===== src/rtl/cache_pkg.sv =====
// cache_pkg: geometry, op encoding and request record shared by the request front end and the cache core.
package cache_pkg;

    localparam int ADDR_W     = 32;
    localparam int BYTE_BITS  = 6;
    localparam int INDEX_BITS = 14;
    localparam int TAG_BITS   = ADDR_W - INDEX_BITS - BYTE_BITS;
    localparam int NUM_SETS   = 1 << INDEX_BITS;

    typedef enum logic [3:0] {
        OP_RD_D     = 4'd0,
        OP_WR_D     = 4'd1,
        OP_RD_I     = 4'd2,
        OP_SNP_INV  = 4'd3,
        OP_SNP_RD   = 4'd4,
        OP_SNP_WR   = 4'd5,
        OP_SNP_RWIM = 4'd6,
        OP_CLR      = 4'd8,
        OP_PRINT    = 4'd9
    } op_e;

    typedef struct packed {
        op_e                   op;
        logic [TAG_BITS-1:0]   tag;
        logic [INDEX_BITS-1:0] index;
        logic [BYTE_BITS-1:0]  offset;
        logic                  snoop;
        logic                  last;
    } req_t;

    function automatic logic is_snoop(input logic [3:0] n);
        return (n >= 4'd3) && (n <= 4'd6);
    endfunction

    function automatic logic is_access(input logic [3:0] n);
        return n <= 4'd6;
    endfunction

    function automatic logic is_sweep(input logic [3:0] n);
        return (n == OP_CLR) || (n == OP_PRINT);
    endfunction

endpackage


===== src/rtl/cache_req_fifo.sv =====
// cache_req_fifo: small synchronous FIFO holding raw {n, addr} trace commands; non-bypassing.
`default_nettype none

module cache_req_fifo #(
    parameter int DW    = 36,
    parameter int DEPTH = 4
) (
    input  logic          clk,
    input  logic          rstb,
    input  logic          push_i,
    input  logic [DW-1:0] din_i,
    input  logic          pop_i,
    output logic [DW-1:0] dout_o,
    output logic          full_o,
    output logic          empty_o
);

    localparam int AW = $clog2(DEPTH);

    logic [DW-1:0] mem_q [DEPTH];
    logic [AW:0]   wr_q;
    logic [AW:0]   rd_q;
    logic          w_do_push;
    logic          w_do_pop;

    // Extra pointer bit separates full from empty when the address bits match.
    assign full_o    = (wr_q[AW] != rd_q[AW]) && (wr_q[AW-1:0] == rd_q[AW-1:0]);
    assign empty_o   = (wr_q == rd_q);
    assign w_do_push = push_i && !full_o;
    assign w_do_pop  = pop_i && !empty_o;
    assign dout_o    = mem_q[rd_q[AW-1:0]];

    always_ff @(posedge clk or negedge rstb) begin
        if (!rstb) begin
            wr_q <= '0;
            rd_q <= '0;
        end else begin
            if (w_do_push) wr_q <= wr_q + 1'b1;
            if (w_do_pop)  rd_q <= rd_q + 1'b1;
        end
    end

    always_ff @(posedge clk) begin
        if (w_do_push) mem_q[wr_q[AW-1:0]] <= din_i;
    end

endmodule

`default_nettype wire


===== src/rtl/cache_req_frontend.sv =====
// cache_req_frontend: buffers trace commands, drops illegal codes, expands clear/print into per-set sweeps.
// Optional per-class accepted-op counters are built when CACHE_FE_STATS_EN is defined.
`default_nettype none

module cache_req_frontend #(
    parameter int ADDR_W     = cache_pkg::ADDR_W,
    parameter int BYTE_BITS  = cache_pkg::BYTE_BITS,
    parameter int INDEX_BITS = cache_pkg::INDEX_BITS,
    parameter int FIFO_DEPTH = 4
) (
    input  logic                                 clk,
    input  logic                                 rstb,
    input  logic                                 trc_valid,
    output logic                                 trc_ready,
    input  logic [3:0]                           trc_n,
    input  logic [ADDR_W-1:0]                    trc_addr,
    output logic                                 req_valid,
    input  logic                                 req_ready,
    output logic [3:0]                           req_op,
    output logic [ADDR_W-INDEX_BITS-BYTE_BITS-1:0] req_tag,
    output logic [INDEX_BITS-1:0]                req_index,
    output logic [BYTE_BITS-1:0]                 req_offset,
    output logic                                 req_snoop,
    output logic                                 req_last,
    output logic                                 busy,
    output logic [15:0]                          illegal_cnt
`ifdef CACHE_FE_STATS_EN
    ,
    output logic [31:0]                          rd_cnt,
    output logic [31:0]                          wr_cnt,
    output logic [31:0]                          ifetch_cnt,
    output logic [31:0]                          snoop_cnt
`endif
);

    localparam int TAG_W = ADDR_W - INDEX_BITS - BYTE_BITS;
    localparam int FW    = 4 + ADDR_W;

    typedef enum logic [0:0] {
        ST_PASS  = 1'b0,
        ST_SWEEP = 1'b1
    } state_e;

    state_e                  state_q;
    logic [INDEX_BITS-1:0]   cnt_q;
    logic [3:0]              sweep_op_q;
    logic                    valid_q;
    logic [3:0]              op_q;
    logic [TAG_W-1:0]        tag_q;
    logic [INDEX_BITS-1:0]   index_q;
    logic [BYTE_BITS-1:0]    offset_q;
    logic                    snoop_q;
    logic                    last_q;
    logic [15:0]             illegal_q;

    logic [FW-1:0]           w_head;
    logic [3:0]              w_head_n;
    logic [ADDR_W-1:0]       w_head_addr;
    logic                    w_full;
    logic                    w_empty;
    logic                    w_push;
    logic                    w_pop;
    logic                    w_load_ok;
    logic                    w_cnt_last;

    assign trc_ready   = !w_full;
    assign w_push      = trc_valid && trc_ready;
    assign w_load_ok   = !valid_q || req_ready;
    assign w_pop       = (state_q == ST_PASS) && !w_empty && w_load_ok;
    assign w_head_n    = w_head[FW-1 -: 4];
    assign w_head_addr = w_head[ADDR_W-1:0];
    assign w_cnt_last  = &cnt_q;

    cache_req_fifo #(
        .DW    (FW),
        .DEPTH (FIFO_DEPTH)
    ) u_fifo (
        .clk     (clk),
        .rstb    (rstb),
        .push_i  (w_push),
        .din_i   ({trc_n, trc_addr}),
        .pop_i   (w_pop),
        .dout_o  (w_head),
        .full_o  (w_full),
        .empty_o (w_empty)
    );

    always_ff @(posedge clk or negedge rstb) begin
        if (!rstb) begin
            state_q    <= ST_PASS;
            cnt_q      <= '0;
            sweep_op_q <= '0;
            valid_q    <= 1'b0;
            op_q       <= '0;
            tag_q      <= '0;
            index_q    <= '0;
            offset_q   <= '0;
            snoop_q    <= 1'b0;
            last_q     <= 1'b0;
            illegal_q  <= '0;
        end else begin
            // A loadable stage with nothing new to load goes empty this cycle.
            if (w_load_ok) valid_q <= 1'b0;
            case (state_q)
                ST_PASS: begin
                    if (w_pop) begin
                        if (cache_pkg::is_access(w_head_n)) begin
                            valid_q  <= 1'b1;
                            op_q     <= w_head_n;
                            tag_q    <= w_head_addr[ADDR_W-1 -: TAG_W];
                            index_q  <= w_head_addr[BYTE_BITS +: INDEX_BITS];
                            offset_q <= w_head_addr[BYTE_BITS-1:0];
                            snoop_q  <= cache_pkg::is_snoop(w_head_n);
                            last_q   <= 1'b0;
                        end else if (cache_pkg::is_sweep(w_head_n)) begin
                            sweep_op_q <= w_head_n;
                            cnt_q      <= '0;
                            state_q    <= ST_SWEEP;
                        end else if (illegal_q != 16'hFFFF) begin
                            illegal_q <= illegal_q + 16'd1;
                        end
                    end
                end
                ST_SWEEP: begin
                    if (w_load_ok) begin
                        valid_q  <= 1'b1;
                        op_q     <= sweep_op_q;
                        tag_q    <= '0;
                        index_q  <= cnt_q;
                        offset_q <= '0;
                        snoop_q  <= 1'b0;
                        last_q   <= w_cnt_last;
                        if (w_cnt_last) state_q <= ST_PASS;
                        else            cnt_q   <= cnt_q + 1'b1;
                    end
                end
                default: state_q <= ST_PASS;
            endcase
        end
    end

    assign req_valid   = valid_q;
    assign req_op      = op_q;
    assign req_tag     = tag_q;
    assign req_index   = index_q;
    assign req_offset  = offset_q;
    assign req_snoop   = snoop_q;
    assign req_last    = last_q;
    assign illegal_cnt = illegal_q;
    assign busy        = !w_empty || valid_q || (state_q == ST_SWEEP);

`ifdef CACHE_FE_STATS_EN
    // Sweep ops carry codes 8/9, so decoding the held op code excludes them.
    always_ff @(posedge clk or negedge rstb) begin
        if (!rstb) begin
            rd_cnt     <= '0;
            wr_cnt     <= '0;
            ifetch_cnt <= '0;
            snoop_cnt  <= '0;
        end else if (valid_q && req_ready) begin
            if (op_q == 4'd0) rd_cnt     <= rd_cnt + 32'd1;
            if (op_q == 4'd1) wr_cnt     <= wr_cnt + 32'd1;
            if (op_q == 4'd2) ifetch_cnt <= ifetch_cnt + 32'd1;
            if (cache_pkg::is_snoop(op_q)) snoop_cnt <= snoop_cnt + 32'd1;
        end
    end
`endif

endmodule

`default_nettype wire


===== config.mk =====
export PLATFORM = asap7
export DESIGN_NAME = cache_req_frontend
export DESIGN_NICKNAME = d
export VERILOG_FILES = /design/src/rtl/cache_pkg.sv /design/src/rtl/cache_req_fifo.sv /design/src/rtl/cache_req_frontend.sv
export SDC_FILE = /design/constraint.sdc
export NUM_CORES = 1
export LEC_CHECK = 0
export BUFFER_PORTS_ARGS = -buffer_cell BUFx4_ASAP7_75t_R
export CAP_MARGIN = 20
export CORE_ASPECT_RATIO = 2
export CORE_MARGIN = 1
export CORE_UTILIZATION = 35
export CORNER = BC
export CTS_CLUSTER_DIAMETER = 30
export DETAILED_ROUTE_END_ITERATION = 10
export GPL_TIMING_DRIVEN = 0
export SLEW_MARGIN = 5
export SYNTH_ARGS = -nofsm -noshare
export SYNTH_HDL_FRONTEND = slang
export SYNTH_HIERARCHICAL = 1
export SYNTH_MINIMUM_KEEP_SIZE = 0
export SYNTH_SLANG_ARGS = --single-unit

===== constraint.sdc =====
# times in ps, capacitances in fF
create_clock -name clk -period 313 [get_ports clk]
set_input_delay 62.6 -clock clk [delete_from_list [all_inputs] [get_ports clk]]
set_output_delay 62.6 -clock clk [all_outputs]
set_load 5 [all_outputs]

# Word level (Yosys, flattened, before mapping)
# Memory sizes are Yosys's and may differ from the RTL's.
# Index checks and enable logic that the tools add are counted.
[word_totals]
ff_bits = 80
mem_bits_rw = 144
in_bits = 40
output_inout_bits = 57
wordCells = 97
memories = 1
[mem_list]
columns = ["memory", "depth", "width", "read_ports", "rd_clocked_by_memory_dff", "write_ports", "line_no", "source"]
rows = [
  ["u_fifo.mem_q", 4, 36, 1, 0, 1, "cache_req_fifo.sv:20", "logic [DW-1:0] mem_q [DEPTH];"],
]
[classes]
addsub = 4
order_cmp = 2
eq_ne = 12
mux = 43
bitwise_logic = 3
reduce_logical = 19
[ops]
columns = ["op", "n"]
rows = [
  ["$mux W14", 8],
  ["$pmux W14 S2", 2],
  ["$mux W12", 3],
  ["$pmux W12 S2", 1],
  ["$mux W6", 3],
  ["$mux W1", 17],
  ["$add A16 B1 Y16 const B", 1],
  ["$ne A16 B16 Y1 const B", 1],
  ["$add A14 B1 Y14 const B", 1],
  ["$reduce_and A14 Y1", 1],
  ["$mux W4", 3],
  ["$pmux W6 S2", 1],
  ["$reduce_and A5 Y1", 2],
  ["$eq A4 B4 Y1 const B", 2],
  ["$ne A2 B1 Y1 const B", 4],
  ["$pmux W1 S2", 4],
  ["$pmux W4 S2", 1],
  ["$logic_and A1 B1 Y1", 7],
  ["$add A3 B1 Y3 const B", 2],
  ["$ge A4 B2 Y1 const B", 1],
  ["$le A4 B3 Y1 const B", 1],
  ["$logic_or A1 B1 Y1", 4],
  ["$ne A2 B2 Y1 const B", 2],
  ["$reduce_and A4 Y1", 1],
  ["6 further kinds", 10],
]

# Depth between registers and ports, before layout
# Gate-level depths: netlist of run 1.
[logic_depth]
depth_word = 7
depth_mapped = 12
depth_no_buf = 9

# Cells and area by module
# The synthesis of run 1 kept the hierarchy.
[by_module_without_submodules]
columns = ["module", "instances", "cells_each", "area_each_um2", "seq_area_each_um2"]
rows = [
  ["cache_req_fifo", 1, 824, 101.827, 44.265],
  ["cache_req_frontend", 1, 387, 55.914, 28.052],
]

# Worst setup path before layout of run 1
# OpenSTA, ideal clock, no wires.
[synth_path]
path_kind = "reg2reg"
startpoint = "register u_fifo.rd_q[1]"
endpoint = "register index_q[13], in the netlist req_index[13]"
setup_ps = 15.1
arrival_time_ps = 308.2
t_required_ps = 297.9
setup_slack_ps = -10.3
path_stages_with_launch = 12
n_path_buf = 4
period_less_slack_ps = 323.3
path_cell_list = "DFFASRHQNx1 > BUFx2 > BUFx2 > NAND2x1 > OA211x2 > AO21x1 > AND3x1 > OR5x1 > AND2x2 > BUFx2 > BUFx3 > AOI21x1"
[synth_via]
word_cells_on_any_way = 12
cone_classes = "order compare: 1; eq/ne: 3; mux: 3; reduce/logical: 4; memory: 1"
[synth_lines]
columns = ["element", "line_no", "source"]
rows = [
  ["start, declared", "cache_req_fifo.sv:22", "logic [AW:0] rd_q;"],
  ["start signal, assigned", "cache_req_fifo.sv:39", "if (w_do_pop) rd_q <= rd_q + 1'b1;"],
  ["$mem_v2 Z4 W36", "n/a", ""],
  ["via w_head[33]", "cache_req_frontend.sv:56", "logic [FW-1:0] w_head;"],
  ["$le A4 B3 Y1", "cache_pkg.sv:36", "return n <= 4'd6;"],
  ["$ne A2 B1 Y1 (no line)", "n/a", ""],
  ["$reduce_and A3 Y1 (no line)", "n/a", ""],
  ["end signal, assigned", "cache_req_frontend.sv:111", "index_q <= w_head_addr[BYTE_BITS +: INDEX_BITS];"],
  ["end signal, assigned", "cache_req_frontend.sv:129", "index_q <= cnt_q;"],
  ["end, declared", "cache_req_frontend.sv:50", "logic [INDEX_BITS-1:0] index_q;"],
]
# The timed path passes the listed nets, and every way through them passes these cells. The select of a mux whose other input is x is not followed.
# A chain may end at the register's enable or synchronous reset.

# Worst setup path in the final report of run 1
[layout_path]
startpoint = "register u_fifo.rd_q[0]"
endpoint = "register index_q[9], in the netlist req_index[9]"
# Same word-level chain as after synthesis.

==> run metrics, run 1 <==
status=finished, final reports clean; FF+latch count, synth=between 200 and 250; Die Ht=approximately 32 um; cts bufs inserted=12; worst clock skew=just over 7 ps; Nets=1456; final hold violation count=0; largest area contributor in the synthesized netlist=DFFHQNx1; Post-Syn Area per Cell=0.130 sq um; final instance area=roughly 180 sq um; PwrDens=18900 mW/mm^2; maximum clock rate=approximately 3300 MHz; overall routed net length=3770 um; Fin Setup TNS=0 ps; Worst VDD drop=between 0.006 and 0.007 V; Root Driver=BUFx8; count of different cell masters after synthesis=37; post-synthesis cell count=between 1k and 1.5k; Slew HR=0.359; Buffers on Ports=96; largest net degree at the start of global routing=81; FILL cells=2332; ys async rst share=0.357; area of the multi-input gates=slightly above 70 sq um; Worst-Margin Slew=about 210 ps; Leak=approximately 120 nW; GRT Total Usage=0.0825; register area=72.3 sq um; grt total ovfl=0; Worst-path clk slew=approximately 22 ps; Clock Sinks=~220; Seq/Total Area, Yosys=0.458; CP Max Fanout=10; n_diodes=0; DRT iter0 DRCs=252; max cap viols=0; DRT Pass-1 Iters=4; Final Setup Violations=0; Worst Path Required=around 370 ps; CP Capture Type=flip-flop; Period Utilization, post-route=0.977; post-DP HPWL=roughly 2800 um; first-pass GRT wire length=around 5700 um; H-tree depth=1; area delta synth->final=16.9%; clock latency on the worst-skew pair=64 ps; dpl cells=between 1.5k and 2k; area of the die=approximately 540 sq um; Post-Syn Area=roughly 160 sq um; initial core utilization=0.355; final worst setup slack=around 7.3 ps; WL/cell=about 2.3 um; fin. max-slew vios=0; Rows=110; DIE WIDTH=approximately 17 um; critical path type=reg2reg; drc violations=0; TritonCTS clock tree=done; min cycle time layout=306 ps; hold crit path type=in2reg; share of cells above drive strength 1=0.301; Final Non-Filler Cells=1642; Main synth FF type=DFFHQNx1; vias per std cell=between 6 and 7; crit path launch type=flip-flop; routability-driven placement congestion ratio=between 0.5 and 0.6; IO Pins=between 90 and 100; most common cell in the netlist=INVx1; Synth top cells by count=INVx1 (183), DFFHQNx1 (144), AO21x1 (143); core footprint=between 400 and 500 sq um; setup slack at placement=-37.7 ps; Synth top area share=0.266; via count of the routed design=11.0k; CP arrival=360 ps; Synth area leaders=DFFHQNx1 (27%), DFFASRHQNx1 (19%), AO21x1 (7.9%); vias in the first global route=10.4k; Clock Path Buffers=3; Hold Slack=between 15 and 20 ps; placed cell areas=~180 sq um; Post-DRT Antenna Nets=0; synth warn=33
metrics by stage:
step	power, mW	utilization
2_1_floorplan	2.58	-
3_3_place_gp	2.75	0.399
3_5_place_dp	2.75	0.399
4_1_cts	3.48	0.410
5_1_grt	3.57	0.415
6_report	3.48	0.415
worst max-delay path, stage by stage, from the launching register on:
cell and delay (ps):
DFFASRHQNx1 58, BUFx2 32, OA211x2 33, AO21x2 25, AND3x4 25, OR5x2 51, NAND2x2 19, BUFx3 21
OA211x2 22, AOI21x1 7
power breakdown:
part	total, mW	internal (mW)	switching, mW
registers	1.72	1.51	0.205
clock network	0.746	0.372	0.374
logic	1.02	0.516	0.503
flip-flops by register name, summed over array words and instances, names as in the netlist:
register	flops
cnt_q	14
illegal_cnt	16
req_index	14
req_last	1
req_offset	6
req_op	4
req_snoop	1
req_tag	12
req_valid	1
state_q	1
sweep_op_q	4
u_fifo/mem_q	144
u_fifo/rd_q	3
u_fifo/wr_q	3
cells by family after synthesis:
kind of cell / count (synthesis) / share of synthesized area
buf+inv: 263 / 0.0935
other cells: 2 / 0.000555
xor+xnor: 19 / 0.0195
simple gates: 340 / 0.194
flops: 224 / 0.458
compound gates: 363 / 0.234
cell type report:
| class | count | share of cell area |
|---|---|---|
| sequential | 224 | 0.392 |
| multi-input combinational | 723 | 0.386 |
| timing repair buffer | 113 | 0.0611 |
| inverter | 183 | 0.0435 |
| buffer | 79 | 0.0401 |
| tap | 220 | 0.0348 |
| clock buffer | 18 | 0.0230 |
| tie | 80 | 0.0190 |
| clock inverter | 2 | 0.000791 |
cell usage in the layout (no fill, tap or decap), drive strengths merged:
| master | netlist | layout |
|---|---|---|
| AO22 | 6 | 6 |
| OAI21 | 15 | 15 |
| OA31 | 1 | 1 |
| OA21 | 48 | 48 |
| OR2 | 7 | 7 |
| OA211 | 61 | 61 |
| OA22 | 1 | 1 |
| NAND2 | 100 | 101 |
| XOR2 | 3 | 3 |
| NAND3 | 2 | 2 |
| AND4 | 3 | 3 |
| OR5 | 5 | 5 |
| OAI22 | 3 | 3 |
| NOR3 | 2 | 2 |
| NOR2 | 90 | 90 |
| INV | 183 | 185 |
| AND2 | 9 | 9 |
| DFFHQN | 144 | 144 |
| BUF | 80 | 210 |
| XNOR2 | 16 | 16 |
| AO21 | 203 | 203 |
| AND3 | 99 | 99 |
| OR4 | 12 | 12 |
| AOI21 | 25 | 25 |
| DFFASRHQN | 80 | 80 |
| TIEHI | 2 | 80 |
| OR3 | 11 | 11 |
what timing repair did:
item / 4_1_cts / 5_1_grt
setup buffers: 1 / 15
gates resized for setup: 15 / 18
pin swaps: 0 / 4
hold buffers: 0 / 0
hold endpoints to repair: 0 / 0
endpoints found under the setup margin: 52 / 27
cloned: 1 / 1
path summary, 6_finish.rpt:
path,from,to,slack [ps],cells after the start
min in group asynchronous,rstb,illegal_cnt[9],19,1
max in group asynchronous,rstb,req_index[3],232,1
min,trc_addr[14],u_fifo/mem_q[3][14],17,2
max,u_fifo/rd_q[0],req_index[9],7,9
max reg2reg,u_fifo/rd_q[0],req_index[9],7,9
min reg2reg,u_fifo/mem_q[2][15],u_fifo/mem_q[2][15],38,1
layer usage:
layer	wire, um	vias up	track usage
M7	0	-	0
M6	0	0	0
M4	234	58	0.0119
M1	-	4295	-
M5	90	0	0.0168
M3	2130	504	0.197
M2	1310	6106	0.168
(Power assumes the default switching activity.)
==> run 2, diff against run 1 <==
- CTS_CLUSTER_SIZE: not set -> 24
- clock period: 313 -> 328 ps (I/O delays scaled with it)
==> run 2 against run 1 <==
- clock power is 4.0% lower
- via count is 0.39% lower
- total power is 4.7% lower
- die area stayed put
- largest power group unchanged
- largest cell class unchanged
- maximum frequency is 3.1% lower
- highest routed layer unchanged
- utilization is 0.50 points lower
- critical path depth is 1 higher
==> run metrics, run 2 (synthesis gave the netlist of run 1 again) <==
dpl cells=1605 (unchanged); max reg flops=144 (unchanged); worst clock skew=6.77 ps (-0.478 ps); Worst-Margin Slew=224 ps (+18.6 ps); first-pass GRT wire length=5700 um (+0.76%); CP dominant cell by count=OA211x2; min cycle time layout=316 ps (+9.86 ps); Slew HR=0.301 (-0.0580); commonest non-fill, non-tap cells in the layout=INVx1 (182), DFFHQNx1 (144), AO21x1 (140); max cap viols=0 (unchanged); R2R Setup Slk=12 ps (+5 ps); post-DP HPWL=2790 um (+0.44%); Rows=110 (unchanged); hold crit path type=in2async; final hold violation count=0 (unchanged); critical path type=reg2reg; DRT iter0 DRCs=229 (-9.1%); Nets=1437 (-1.3%); RSZ-0062 raised after global routing=false; WL/cell=2.31 um (+0.51%); Period Utilization, post-route=0.962 (-0.0146); Worst Path Buf+Inv=2 (unchanged); reg-to-reg endpoint=req_index[8]; Clock Path Buffers=3 (unchanged); drc violations=0 (unchanged); CP Max Fanout=18 (+8); Clock Sinks=224 (unchanged); CP peak stage delay=52 ps (-7 ps); FILL cells=2309 (-0.99%); area of the die=545 sq um (unchanged); DRT Pass-1 Iters=3 (-1); clock latency on the worst-skew pair=63 ps (about the same); maximum clock rate=3170 MHz (-3.1%); PwrDens=18200 mW/mm^2 (-3.6%); register area=72.3 sq um (unchanged); overall routed net length=3750 um (-0.72%); Final Non-Filler Cells=1622 (-1.2%); Worst Reg-to-Reg Cells=10 (+1); Buffers on Ports=96 (unchanged); vias per std cell=6.73 (+0.84%); Worst Path Required=375 ps (+8 ps); initial core utilization=0.355 (unchanged); CP Capture Type=flip-flop; DIE WIDTH=17.0 um (unchanged); final instance area=182 sq um (-1.2%); vias in the first global route=10.4k (+0.86%); placed cell areas=177 sq um (about the same); Post-DRT Antenna Nets=0 (unchanged); CP max-delay cell=DFFASRHQNx1; via count of the routed design=10.9k (-0.39%); n_diodes=0 (unchanged); IO Pins=97 (unchanged); kind of cell adding the most delay to the critical path=simple AND/OR/NAND/NOR gates; share of cells above drive strength 1=0.291 (-0.00997); Hold Slack=16.9 ps (-0.121 ps); Die Ht=32.0 um (unchanged); Worst-path clk slew=18 ps (-4 ps); Worst VDD drop=0.00544 V (-19%); core footprint=444 sq um (unchanged); RR Startpoint=u_fifo/rd_q[1]; routability-driven placement congestion ratio=0.568 (-2.3%); largest net degree at the start of global routing=81 (unchanged); H-tree depth=1 (unchanged); most common cell after layout, fill and taps aside=INVx1; Final Setup Violations=0 (unchanged); fin. max-slew vios=0 (unchanged); area delta synth->final=15.5%; TritonCTS clock tree=done; Root Driver=BUFx8; cell chain of the critical path=BUFx6f, BUFx4f, NAND2x1, OA211x2, AO21x2, AND3x4, OR5x2, NAND2x2, OA211x2, AO21x1; CP arrival=363 ps (+3 ps); area of the multi-input gates=70.9 sq um (-0.33%); Leak=116 nW (-2.5%); cts bufs inserted=13 (+1); PnR Total Power=3.32 mW (-4.7%); crit path launch type=flip-flop; GRT Total Usage=0.0829 (+0.000418); status=finished, final reports clean; grt total ovfl=0 (unchanged); hold buffer count at cts=0 (unchanged)
==> run 2: cell types whose count changed in the layout (fill, tap and decap cells not counted), sizes merged <==
cell,change
INV,-1
NAND2,-1
BUF,-18
==> run 2: worst max path at each step <==
stage	end	start	depth (start not counted)	slack (ps)
6_report	req_index[8]	u_fifo/rd_q[1]	10	12
5_1_grt	req_index[8]	u_fifo/rd_q[1]	10	4
4_1_cts	req_index[2]	u_fifo/rd_q[1]	11	0.01
3_5_place_dp	req_offset[4]	u_fifo/rd_q[1]	11	-33
3_3_place_gp	req_offset[5]	u_fifo/rd_q[1]	11	-30
2_1_floorplan	req_index[13]	u_fifo/rd_q[1]	11	5
==> run 2: area by class of cell <==
type / count / share of cell area
clock inverters: 1 / 0.00120
well taps: 220 / 0.0352
multi-input cells: 722 / 0.389
plain buffers: 76 / 0.0372
tie cells: 80 / 0.0192
repair buffers: 97 / 0.0543
flip-flops and latches: 224 / 0.397
clock buffers: 19 / 0.0229
inverters: 183 / 0.0440
==> run 2: stage by stage <==
| step | worst slack, ps | TNS, ps | utilization |
|---|---|---|---|
| floorplan | 4.73 | 0 | - |
| CTS | 0.0134 | 0 | 0.410 |
| finish | 12.4 | 0 | 0.410 |
| global placement | -30.2 | -586 | 0.399 |
| global route | 4.13 | 0 | 0.410 |
| detailed placement | -33.1 | -659 | 0.399 |
==> run 2: metal layers <==
| metal | global-route usage | vias to the layer above | wire length (um) |
|---|---|---|---|
| M1 | - | 4254 | - |
| M2 | 0.166 | 6126 | 1300 |
| M6 | 0 | 0 | 0 |
| M4 | 0.0133 | 63 | 240 |
| M5 | 0.0192 | 0 | 95 |
| M7 | 0 | - | 0 |
| M3 | 0.198 | 477 | 2110 |
==> run 2: worst register-to-register path, stage delays in order, from the launching register on <==
cell and delay, ps:
DFFASRHQNx1 52, BUFx6f 21, BUFx4f 22, NAND2x1 11, OA211x2 26, AO21x2 26
AND3x4 27, OR5x2 48, NAND2x2 27, OA211x2 30, AO21x1 12
==> run 2: timing repair <==
item | in CTS | in global routing
pin swaps | 0 | 1
setup buffers | 1 | 0
endpoints found under the setup margin | 42 | 19
resized for setup | 12 | 10
==> run 2: where the power goes <==
group / internal (mW) / switching, mW
sequential: 1.44 / 0.195
combinational: 0.486 / 0.477
clock: 0.349 / 0.366
total: 2.28 / 1.04
